==> config.mk <==
export PLATFORM = asap7
export DESIGN_NAME = calc_port_engine
export DESIGN_NICKNAME = d
export VERILOG_FILES = /design/src/rtl/calc_pkg.sv /design/src/rtl/calc_alu.sv /design/src/rtl/calc_port_engine.sv
export SDC_FILE = /design/constraint.sdc
export NUM_CORES = 1
export LEC_CHECK = 0
export ABC_AREA = 1
export ABC_CLOCK_PERIOD_IN_PS = 860
export BUFFER_PORTS_ARGS = -buffer_cell BUFx2_ASAP7_75t_R
export CORE_MARGIN = 1.5
export CORE_UTILIZATION = 65
export CORNER = BC
export CTS_BUF_LIST = BUFx8_ASAP7_75t_R
export DETAILED_ROUTE_END_ITERATION = 6
export PLACE_DENSITY = 0.85
export SKIP_CTS_REPAIR_TIMING = 1
export SLEW_MARGIN = 10
export SYNTH_ARGS = -nofsm -noshare
export SYNTH_HDL_FRONTEND = slang
export SYNTH_HIERARCHICAL = 1
export SYNTH_MINIMUM_KEEP_SIZE = 0
export SYNTH_SLANG_ARGS = --single-unit
==> constraint.sdc <==
# times in ps, capacitances in fF
create_clock -name c_clk -period 860 [get_ports c_clk]
set_clock_uncertainty 15 [all_clocks]
set_input_delay 172 -clock c_clk [delete_from_list [all_inputs] [get_ports c_clk]]
set_output_delay 172 -clock c_clk [all_outputs]
set_load 10 [all_outputs]
==> src/rtl/calc_pkg.sv <==
// calc_pkg: shared types and constants for the calculator request port.
package calc_pkg;

  localparam int DATA_W = 32;

  typedef enum logic [3:0] {
    CMD_NOP = 4'd0,
    CMD_ADD = 4'd1,
    CMD_SUB = 4'd2,
    CMD_SHL = 4'd5,
    CMD_SHR = 4'd6
  } cmd_e;

  typedef enum logic [1:0] {
    RESP_NONE = 2'd0,
    RESP_OK   = 2'd1,
    RESP_ERR  = 2'd2
  } resp_e;

  typedef enum logic [1:0] {
    ST_IDLE = 2'd0,
    ST_OP2  = 2'd1,
    ST_EXEC = 2'd2,
    ST_RESP = 2'd3
  } state_e;

  // True for the two shift commands, which use the shifter latency.
  function automatic logic is_shift_cmd(input logic [3:0] cmd);
    return (cmd == CMD_SHL) || (cmd == CMD_SHR);
  endfunction

  // True for add/sub, which use the adder latency.
  function automatic logic is_arith_cmd(input logic [3:0] cmd);
    return (cmd == CMD_ADD) || (cmd == CMD_SUB);
  endfunction

endpackage

==> src/rtl/calc_alu.sv <==
// calc_alu: combinational 32-bit unsigned add/sub/shift unit.
// err flags add carry-out, subtract underflow and any unknown command;
// result is forced to 0 whenever err is set.
module calc_alu
  import calc_pkg::*;
(
  input  logic [3:0]        cmd,
  input  logic [DATA_W-1:0] op1,
  input  logic [DATA_W-1:0] op2,
  output logic [DATA_W-1:0] result,
  output logic              err
);

  logic [DATA_W:0] sum;

  // Widened sum so the carry-out is visible as the top bit.
  assign sum = {1'b0, op1} + {1'b0, op2};

  // Select the operation; only op2[4:0] is a shift amount.
  always_comb begin
    result = '0;
    err    = 1'b0;
    case (cmd)
      CMD_ADD: begin
        err    = sum[DATA_W];
        result = sum[DATA_W] ? '0 : sum[DATA_W-1:0];
      end
      CMD_SUB: begin
        err    = (op2 > op1);
        result = (op2 > op1) ? '0 : (op1 - op2);
      end
      CMD_SHL: result = op1 << op2[4:0];
      CMD_SHR: result = op1 >> op2[4:0];
      default: err    = 1'b1;
    endcase
  end

endmodule

==> src/rtl/calc_port_engine.sv <==
// calc_port_engine: responder for one calculator request port.
// Command + operand1 in one cycle, operand2 the next, fixed-latency
// execute, then a single-cycle registered response.
// Optional build macro: CALC_PORT_ERRCNT_EN adds the saturating
// proto_err_cnt output counting commands issued while EXEC/RESP.
module calc_port_engine
  import calc_pkg::*;
#(
  parameter int ADD_LAT   = 2,
  parameter int SHIFT_LAT = 3
) (
  input  logic              c_clk,
  input  logic              reset,
  input  logic [3:0]        req_cmd_in,
  input  logic [DATA_W-1:0] req_data_in,
  output logic [1:0]        out_resp,
  output logic [DATA_W-1:0] out_data,
  output logic              busy
`ifdef CALC_PORT_ERRCNT_EN
  ,
  output logic [7:0]        proto_err_cnt
`endif
);

  localparam int CNT_W = 16;

  state_e             state_q;
  state_e             state_d;
  logic [CNT_W-1:0]   cnt_q;
  logic [3:0]         cmd_q;
  logic [DATA_W-1:0]  op1_q;
  logic [DATA_W-1:0]  op2_q;
  logic [DATA_W-1:0]  alu_res;
  logic               alu_err;
  logic [1:0]         resp_d;
  logic [DATA_W-1:0]  data_d;
  logic               busy_d;
  logic               exec_done;

  calc_alu u_alu (
    .cmd    (cmd_q),
    .op1    (op1_q),
    .op2    (op2_q),
    .result (alu_res),
    .err    (alu_err)
  );

  // Last EXEC cycle: result is captured into the output registers here.
  assign exec_done = (state_q == ST_EXEC) && (cnt_q == CNT_W'(1));

  // State register.
  always_ff @(posedge c_clk or negedge reset) begin
    if (!reset) state_q <= ST_IDLE;
    else        state_q <= state_d;
  end

  // Next-state logic; commands outside IDLE never redirect the FSM.
  always_comb begin
    state_d = state_q;
    case (state_q)
      ST_IDLE: if (req_cmd_in != 4'd0) state_d = ST_OP2;
      ST_OP2:  state_d = ST_EXEC;
      ST_EXEC: if (exec_done) state_d = ST_RESP;
      ST_RESP: state_d = ST_IDLE;
      default: state_d = ST_IDLE;
    endcase
  end

  // Next output values; the ALU error flag also covers unknown commands.
  always_comb begin
    resp_d = RESP_NONE;
    data_d = '0;
    busy_d = (state_d != ST_IDLE);
    if (exec_done) begin
      if (alu_err) begin
        resp_d = RESP_ERR;
      end else begin
        resp_d = RESP_OK;
        data_d = alu_res;
      end
    end
  end

  // Output registers; the response lives only for the RESP cycle.
  always_ff @(posedge c_clk or negedge reset) begin
    if (!reset) begin
      out_resp <= RESP_NONE;
      out_data <= '0;
      busy     <= 1'b0;
    end else begin
      out_resp <= resp_d;
      out_data <= data_d;
      busy     <= busy_d;
    end
  end

  // Operand capture: command/op1 on acceptance, op2 in the OP2 cycle.
  always_ff @(posedge c_clk or negedge reset) begin
    if (!reset) begin
      cmd_q <= 4'd0;
      op1_q <= '0;
      op2_q <= '0;
    end else begin
      if ((state_q == ST_IDLE) && (req_cmd_in != 4'd0)) begin
        cmd_q <= req_cmd_in;
        op1_q <= req_data_in;
      end
      if (state_q == ST_OP2) op2_q <= req_data_in;
    end
  end

  // Latency counter; an unknown command runs a single EXEC cycle so its
  // error response lands one cycle after operand2, like a 1-cycle op.
  always_ff @(posedge c_clk or negedge reset) begin
    if (!reset) begin
      cnt_q <= '0;
    end else if (state_q == ST_OP2) begin
      if (is_shift_cmd(cmd_q))      cnt_q <= CNT_W'(SHIFT_LAT);
      else if (is_arith_cmd(cmd_q)) cnt_q <= CNT_W'(ADD_LAT);
      else                          cnt_q <= CNT_W'(1);
    end else if ((state_q == ST_EXEC) && !exec_done) begin
      cnt_q <= cnt_q - CNT_W'(1);
    end
  end

`ifdef CALC_PORT_ERRCNT_EN
  logic viol;

  assign viol = ((state_q == ST_EXEC) || (state_q == ST_RESP)) &&
                (req_cmd_in != 4'd0);

  // Saturating count of commands issued while an operation is in flight.
  always_ff @(posedge c_clk or negedge reset) begin
    if (!reset)                          proto_err_cnt <= 8'd0;
    else if (viol && (proto_err_cnt != 8'hFF)) proto_err_cnt <= proto_err_cnt + 8'd1;
  end
`endif

endmodule

==> results of run 1 <==
-- cell type report --
| class | count | share of cell area |
|---|---|---|
| timing repair buffer | 82 | 0.02490 |
| clock buffer | 17 | 0.01168 |
| tie | 121 | 0.02077 |
| sequential | 121 | 0.1800 |
| clock inverter | 15 | 0.006524 |
| inverter | 331 | 0.05803 |
| tap | 142 | 0.01625 |
| multi-input combinational | 1652 | 0.6818 |
-- report_power, final --
part	leakage [nW]	switching, mW	total, mW	internal [mW]
combinational	129	2.11	3.29	1.18
sequential	13.3	0.0426	0.329	0.286
clock	3.49	0.0986	0.198	0.0993
total	146	2.25	3.81	1.57
-- layer usage --
metal,global-route usage,part of all wire,up-vias
M7,0,0,-
M6,0,0,0
M5,0.03393,0.031,0
M4,0.05208,0.16,113
M3,0.2919,0.49,1572
M2,0.3277,0.33,10290
M1,-,-,7131
-- path summary, 6_finish.rpt --
kind	end	slack [ps]	cells after the start
worst max-delay path	out_data[28]	342	17
worst min-delay path	cnt_q[14]	27	1
worst max register to register	out_data[28]	342	17
worst min register to register	cnt_q[14]	27	1
max in group asynchronous	cnt_q[3]	585	2
min in group asynchronous	op1_q[27]	126	1
-- through the flow --
stage / area, µm² / hold WS (ps) / util / power [mW]
4_1_cts: 254.5 / 27.36 / 0.6868 / 3.759
3_5_place_dp: 249.9 / 27.12 / 0.6743 / 3.560
5_1_grt: 254.8 / 29.92 / 0.6874 / 3.923
3_3_place_gp: 249.7 / 25.68 / 0.6739 / 3.515
2_1_floorplan: 249.7 / 24.29 / - / 3.288
6_report: 254.8 / 27.15 / 0.6874 / 3.815
-- registers in the layout, indices dropped and copies added (netlist names) --
register and flops:
cnt_q 16, state_q 2, op2_q 32, busy 1, out_resp 2, out_data 32, cmd_q 4, op1_q 32
-- cell usage after synthesis (36+ instances only) --
master       count  area share
NAND2x1        331        0.12
INVx1          319       0.057
NOR2x1         261       0.093
OAI21x1        243        0.12
AOI21x1        240        0.11
AO21x1         121       0.043
DFFASRHQNx1    121        0.19
AND2x2         113       0.040
XOR2x2          75       0.049
AND3x1          73       0.026
BUFx2           72       0.021
OA21x2          42       0.018
NAND3x1         36       0.024
-- layout by cell type, fill, tap and decap left out, types with 18 or more instances in the layout --
master and instances:
NAND3x1 36, OA21x2 42, AND3x1 73, NAND2x1 330, XOR2x2 75, TIEHIx1 121
NAND2x2 19, INVx2 18, AOI21x1 240, DFFASRHQNx1 121, NOR2x1 261, AND2x2 113
BUFx2 71, OAI21x1 243, XNOR2x2 24, INVx1 315, AO21x1 121
-- kinds of logic (layout without fill, tap and decap cells) --
logic type	after synthesis	count (layout)	synth area share
AND/OR/NAND/NOR	875	875	0.3349
AO/OA/AOI/OAI	661	661	0.3007
buffers and inverters	444	445	0.1019
flip-flops	121	121	0.1876
XOR/XNOR	99	99	0.06495
adder cells (fa/ha/maj)	17	17	0.009721
other	1	121	0.0001789
==> flow_summary.yaml, run 1 <==
route:
  wl_per_cell_um: 2.449
  wl_m4_um: 958
  wl_m3_um: 2947
  via_per_inst: 7.701
  drt.antenna.violating_nets: 0
  firstDrtPassIters: 4
  drt-m2-wl_um: 1982
  drc: 0
  drt_wl_total_um: 6076
  vias: 19110
  drt_iter0_drc: 324
place:
  gp_congestion: 0.6277
  dp.cells: 2448
  post-place-ws_ps: 367.8
  portBuffers: 72
  hpwl_um: 5034
setup_path:
  critical_path.top_delay_family: "buffers and inverters"
  cp_common_cell: "OAI21x1"
  crit_fanout: 59
  start_kind: "flip-flop"
  cp_num_buf_inv: 5
  r2r_start: "op2_q[0]"
  cp_slowest_cell: "INVx2"
  critical_path_class: "flip-flop to flip-flop"
  cp_data_required_time_ps: 879
  cp.arrival_ps: 537
  max_stage_delay_ps: 68
  crit_chain: "INVx2 -> INVx1 -> NOR2x1 -> FAx1 -> INVx1 -> NOR2x1 -> OAI21x1 -> NOR2x2 -> OAI21x1 -> NAND2x2 -> NAND2x1 -> AOI21x1 -> BUFx6f -> BUFx3 -> OAI21x1 -> NAND3x1 -> AND3x1"
  crit_start: "op2_q[0]"
  cp-end-kind: "flip-flop"
die:
  die_h_um: 22.39
  core-area_um2: 370.6
  io_pins: 73
  core.rowCount: 71
  initial_core_util: 0.6597
  die_w_um: 22.39
  die_area_um2: 501.4
synthesis:
  async_reset_ff_frac: 1.000
  syn_area_um2: 244.5
  synthCells: 2218
  yosysSeqAreaShare: 0.1876
  synth-seq-cells: 121
  synth_cell_types: 39
  yosys_warnings: 33
  syn_avg_cell_area_um2: 0.1102
  synthFlopType: "DFFASRHQNx1"
grt:
  grt_pass1_vias: 17120
  grt_overflow: 0
  grt_pass1_wl_um: 9241
  grt_max_degree: 78
  gr-usage-all-layers: 0.1448
outcome:
  status: "complete, no violations"
timing:
  max_slew_margin: 0.1913
  fin_crit_ps: 517.7
  finalHoldViolations: 0
  tightest_slew_ps: 258.8
  rsz0062_at_grt: "no"
  setup-tns-final_ps: 0
  timing.final.crit_share: 0.6020
  layout_setup_ws_ps: 342.3
  setup_viol: 0
  fmax_ghz: 1.932
  slew_viol_final: 0
clock_network:
  cts_root_buf: "BUFx8"
  clock_sink_count: 121
  insertion_delay_ps: 52
  cts_buffers: 17
  cts_buffer_depth: 2
  h-tree-depth: 4
  cts_tree: "done"
  clk_pin_slew_worst_paths_ps: 13
layout:
  nFillCells: 1953
  fin_cells: 2481
  multi_input_area_um2: 173.7
  drive_above_1_share: 0.1907
  register_area_um2: 45.87
  fin_nets: 2366
  antenna_cells: 0
  area_growth_pct: 4.210
min_path:
  hold_start: "cnt_q[14]"
  worstHoldPathType: "flip-flop to flip-flop"
power_and_ir_drop:
  p_leak_nw: 146.2
  vdd_drop_max_mv: 5.039
  power_density_mw_per_mm2: 14970
run:
  max_cap_violations: 0
Note: power is estimated with default switching activity, not from simulation.
==> run 2, diff against run 1 <==
--- a/config.mk
+++ b/config.mk
@@ -6,14 +6,14 @@
 export NUM_CORES = 1
 export LEC_CHECK = 0
 export ABC_AREA = 1
-export ABC_CLOCK_PERIOD_IN_PS = 860
+export ABC_CLOCK_PERIOD_IN_PS = 510
 export BUFFER_PORTS_ARGS = -buffer_cell BUFx2_ASAP7_75t_R
 export CORE_MARGIN = 1.5
-export CORE_UTILIZATION = 65
+export CORE_UTILIZATION = 64
 export CORNER = BC
 export CTS_BUF_LIST = BUFx8_ASAP7_75t_R
 export DETAILED_ROUTE_END_ITERATION = 6
-export PLACE_DENSITY = 0.85
+export PLACE_DENSITY = 0.84
 export SKIP_CTS_REPAIR_TIMING = 1
 export SLEW_MARGIN = 10
 export SYNTH_ARGS = -nofsm -noshare
==> constraint.sdc (replaced) <==
# times in ps, capacitances in fF
create_clock -name c_clk -period 510 [get_ports c_clk]
set_clock_uncertainty 15 [all_clocks]
set_input_delay 102 -clock c_clk [delete_from_list [all_inputs] [get_ports c_clk]]
set_output_delay 102 -clock c_clk [all_outputs]
set_load 10 [all_outputs]
==> run 2 against run 1 <==
  * Setup slack worse by 270 ps
  * First-iteration DRC count fell by 2.8%
  * Via count rose by 0.77%
  * Fmax up 19%
  * Register-to-register slack worse by 270 ps
  * Wire length decreased by 1.1%
  * Critical path type unchanged
==> flow_summary.yaml, run 2 (synthesized netlist as in run 1, its figures left out) <==
setup_path:
  cp.arrival_ps: 462
  max_stage_delay_ps: 54
  critical_path_class: "flip-flop to flip-flop"
  crit_chain: "INVx2 -> INVx2 -> NAND2x1 -> NAND2x1 -> OAI21x1 -> NOR2x2 -> OAI21x1 -> NAND2x2 -> NAND2x1 -> AND3x1 -> NOR2x1 -> OAI21x1 -> INVx1 -> BUFx3 -> AND3x1"
  crit_fanout: 31
  cp-end-kind: "flip-flop"
  cp_num_buf_inv: 4
  cp_data_required_time_ps: 538
  cp_slowest_cell: "INVx2"
  critical_path.top_delay_family: "buffers and inverters"
  start_kind: "flip-flop"
layout:
  largest_registers: "op1_q (32), op2_q (32), out_data (32)"
  final_common_cell: "NAND2x1"
  register_area_um2: 45.87
  area_growth_pct: 4.700
  mostFrequentLayoutCells: "NAND2x1, INVx1, NOR2x1"
  nFillCells: 1964
  multi_input_area_um2: 173.7
  fin_nets: 2373
  antenna_cells: 0
  drive_above_1_share: 0.1935
die:
  die_area_um2: 508.2
  io_pins: 73
  die_w_um: 22.54
  core-area_um2: 373.7
  core.rowCount: 71
  die_h_um: 22.54
  initial_core_util: 0.6542
outcome:
  status: "complete, no violations"
timing:
  rsz0062_at_grt: "no"
  fmax_ghz: 2.304
  slew_viol_final: 0
  tightest_slew_ps: 205.2
  timing.final.crit_share: 0.8511
  setup-tns-final_ps: 0
  setup_viol: 0
  fin_crit_ps: 434.1
  finalHoldViolations: 0
  max_slew_margin: 0.3589
route:
  wl_per_cell_um: 2.414
  drt_iter0_drc: 315
  drc: 0
  via_per_inst: 7.738
  vias: 19250
  drt.antenna.violating_nets: 0
  drt_wl_total_um: 6007
  firstDrtPassIters: 6
clock_network:
  cts_buffer_depth: 2
  insertion_delay_ps: 54
  cts_tree: "done"
  clock_sink_count: 121
  h-tree-depth: 4
  cts_buffers: 17
  cts_root_buf: "BUFx8"
  clk_pin_slew_worst_paths_ps: 13
place:
  portBuffers: 72
  gp_congestion: 0.6676
  hpwl_um: 4905
run:
  max_cap_violations: 0
grt:
  gr-usage-all-layers: 0.1415
  grt_max_degree: 77
  grt_pass1_vias: 17080
  grt_overflow: 0
  grt_pass1_wl_um: 9076
min_path:
  worstHoldPathType: "flip-flop to flip-flop"
==> run 2: cell count changes in the layout (fill, tap and decap cells not counted) <==
cell          delta
BUFx3            +4
BUFx6f           +3
CKINVDCx5p33     -1
CKINVDCx6p67     +2
INVx1            -1
INVx2            -2
INVx4            +1
INVx5            +1
==> run 2: worst register-to-register path, delay by kind of cell (launching register included) <==
| kind | cells | stage delay [ps] |
|---|---|---|
| AND/OR/NAND/NOR | 8 | 155 |
| flip-flops | 1 | 42 |
| buffers and inverters | 4 | 162 |
| AO/OA/AOI/OAI | 3 | 54 |
==> run 2: layout make-up <==
type	instances	area share
Multi-Input combinational cell	1652	0.6786
Tie cell	121	0.02068
Clock inverter	15	0.008089
Timing Repair Buffer	89	0.02786
Clock buffer	17	0.01162
Sequential cell	121	0.1792
Inverter	331	0.05776
Tap cell	142	0.01618
==> run 2: worst paths after layout <==
path,slack (ps),cells past startpoint,start,endpoint
worst max-delay path,76,15,op2_q[3],out_data[26]
worst min-delay path,27,1,cnt_q[14],cnt_q[14]
worst max register to register,76,15,op2_q[3],out_data[26]
worst min register to register,27,1,cnt_q[14],cnt_q[14]
max in group asynchronous,323,2,reset,cnt_q[12]
min in group asynchronous,61,1,reset,op1_q[24]
==> run 2: metrics by stage <==
stage                     hold slack, ps  worst slack, ps  instance area, µm²  utilization  cells
after floorplan                    24.29            171.7               249.7            -   2338
after global placement             25.70            114.6               250.7       0.6708   2455
after detailed placement           26.21            103.1               250.7       0.6708   2455
after CTS                          26.94            95.57               255.7       0.6843   2487
after global routing               29.20            67.72               256.0       0.6849   2488
final                              27.17            75.95               256.0       0.6849   2488
==> run 2: routing by layer <==
metal	track usage	wire length [µm]
M5	0.03184	175
M3	0.2885	2948
M4	0.04244	844
M7	0	0
M6	0	0
M2	0.3248	2039
Power of run 2 is not shown: default switching activity piles up to over one toggle a cycle in this logic, so the estimate is an artifact.
==> run 3, diff against run 2 <==
--- a/config.mk
+++ b/config.mk
@@ -5,7 +5,6 @@
 export SDC_FILE = /design/constraint.sdc
 export NUM_CORES = 1
 export LEC_CHECK = 0
-export ABC_AREA = 1
 export ABC_CLOCK_PERIOD_IN_PS = 510
 export BUFFER_PORTS_ARGS = -buffer_cell BUFx2_ASAP7_75t_R
 export CORE_MARGIN = 1.5
@@ -13,7 +12,7 @@
 export CORNER = BC
 export CTS_BUF_LIST = BUFx8_ASAP7_75t_R
 export DETAILED_ROUTE_END_ITERATION = 6
-export PLACE_DENSITY = 0.84
+export PLACE_DENSITY = 0.85
 export SKIP_CTS_REPAIR_TIMING = 1
 export SLEW_MARGIN = 10
 export SYNTH_ARGS = -nofsm -noshare
==> run 3 against run 2 <==
  * Via count decreased by 5.4%
  * Non-clock buffer count decreased by 4
  * First-iteration DRC count increased by 140%
  * Flip-flop and latch count unchanged
  * Synthesized cell count decreased by 19%
  * Design area decreased by 14%
  * Wire length decreased by 8.9%
  * Highest routed layer is now M6
==> flow_summary.yaml, run 3 <==
outcome:
  status: "complete, no violations"
route:
  drt_wl_total_um: 5470
  drc: 0
  drt_iter0_drc: 766
  vias: 18220
  drt.antenna.violating_nets: 0
  firstDrtPassIters: 6
  via_per_inst: 8.948
  wl_per_cell_um: 2.687
layout:
  fin_nets: 1931
  final_common_cell: "AO21x1"
  antenna_cells: 0
  largest_registers: "op1_q (32), op2_q (32), out_data (32)"
  mostFrequentLayoutCells: "AO21x1, INVx1, OA211x2"
  drive_above_1_share: 0.3745
  area_growth_pct: 5.712
clock_network:
  cts_root_buf: "BUFx8"
  h-tree-depth: 4
  cts_tree: "done"
  clk_pin_slew_worst_paths_ps: 18
  insertion_delay_ps: 51
  cts_buffer_depth: 2
  clock_sink_count: 121
  cts_buffers: 17
synthesis:
  syn_avg_cell_area_um2: 0.1161
  synth-seq-cells: 121
  synth_top_area_frac: 0.2194
  synth_compound_area_frac: 0.3441
  yosysTopAreaCell: "DFFASRHQNx1"
  synthXorXnorAreaFrac: 0.05699
  yosys_warnings: 33
  async_reset_ff_frac: 1.000
  synthFlopType: "DFFASRHQNx1"
  synth-adder-area-share: 0.02518
  synth_comb_area_leader: "compound AO/OA/AOI/OAI gates"
  synthCells: 1800
  synth_common_cells: "AO21x1, INVx1, OA211x2, AND2x2, NAND2x1"
  syn_area_um2: 209.0
  synth.most_common_cell: "AO21x1"
  synth_simple_gate_area_frac: 0.2584
  synth_cell_types: 55
  ys_top_cells_by_area: "DFFASRHQNx1, AO21x1, OA211x2"
  yosysSeqAreaShare: 0.2194
place:
  gp_congestion: 0.6979
  hpwl_um: 4252
  portBuffers: 72
setup_path:
  cp_data_required_time_ps: 529
  crit_fanout: 141
  critical_path_class: "flip-flop to flip-flop"
  cp-end-kind: "flip-flop"
  start_kind: "flip-flop"
  cp.arrival_ps: 458
die:
  io_pins: 73
  core-area_um2: 321.4
  core.rowCount: 66
  die_area_um2: 444.0
  initial_core_util: 0.6504
  die_h_um: 21.07
  die_w_um: 21.07
grt:
  gr-usage-all-layers: 0.1454
  grt_pass1_vias: 15070
  grt_max_degree: 142
  grt_pass1_wl_um: 8217
  grt_overflow: 0
timing:
  max_slew_margin: 0.1699
  fmax_ghz: 2.276
  timing.final.crit_share: 0.8614
  tightest_slew_ps: 265.6
  slew_viol_final: 0
  rsz0062_at_grt: "no"
  setup_viol: 0
  setup-tns-final_ps: 0
  fin_crit_ps: 439.3
  finalHoldViolations: 0
min_path:
  worstHoldPathType: "flip-flop to flip-flop"
run:
  max_cap_violations: 0
run 3: cell count changes after synthesis, moves of 40 or more:
cell,before,now
INVx1,319,216
OA211x2,0,132
BUFx2,72,112
NOR2x1,261,74
XOR2x2,75,29
AO21x1,121,218
OAI21x1,243,21
AOI21x1,240,22
NAND2x1,331,126
OR3x1,3,49
run 3: worst paths after layout:
kind                       cells past startpoint  slack [ps]      endpoint  startpoint
max in group asynchronous                      2         301     op2_q[31]       reset
min reg2reg                                    1          27      cnt_q[9]    cnt_q[9]
max reg2reg                                   12          71  out_data[19]    op2_q[0]
min in group asynchronous                      1          40     op2_q[27]       reset
max                                           12          71  out_data[19]    op2_q[0]
min                                            1          27      cnt_q[9]    cnt_q[9]
run 3: per-layer routing:
metal | GRT usage | up-vias | wire length, µm
M1 | - | 6444 | -
M2 | 0.3407 | 9593 | 1662
M3 | 0.2849 | 1995 | 2581
M4 | 0.05528 | 170 | 1032
M6 | 0 | 0 | 16
M5 | 0.02955 | 16 | 176
M7 | 0 | - | 0
run 3: cell families after synthesis:
kind of cell | Yosys count
and+or+nand+nor | 585
DFF | 121
AOI/OAI and AO/OA | 630
buffers and inverters | 350
adders and majority gates | 39
xor gates and xnor gates | 74
other | 1
run 3: critical path, cell delays in order (launching register included):
cell and delay, ps:
DFFASRHQNx1 43, INVx2 9, BUFx6f 31, OA211x2 69
OA22x2 24, AO21x1 26, AO21x1 27, AO221x1 28
AO21x1 22, AO21x1 19, XNOR2x2 21, AO221x1 22
AND3x2 21
run 3: layout make-up:
type                            count  area (µm²)
Multi-Input combinational cell   1328       143.1
Fill cell                        1672       100.4
Sequential cell                   121       45.87
Inverter                          217       9.550
Timing Repair Buffer               85       6.517
Tie cell                          121       5.293
Tap cell                          132       3.849
Clock inverter                     15       3.791
Clock buffer                       17       2.974
run 3: per-stage QoR:
| stage | hold WS (ps) | util | area, µm² | setup slack [ps] | cells |
|---|---|---|---|---|---|
| detailed placement | 26.27 | 0.6665 | 214.2 | 96.24 | 2004 |
| global route | 27.92 | 0.6875 | 221.0 | 75.91 | 2036 |
| global placement | 25.36 | 0.6665 | 214.2 | 100.1 | 2004 |
| CTS | 26.38 | 0.6875 | 221.0 | 92.00 | 2036 |
| finish | 26.61 | 0.6875 | 221.0 | 70.69 | 2036 |
| floorplan | 23.60 | - | 214.3 | 71.39 | 1920 |
Power of run 3 is left out for the same reason.
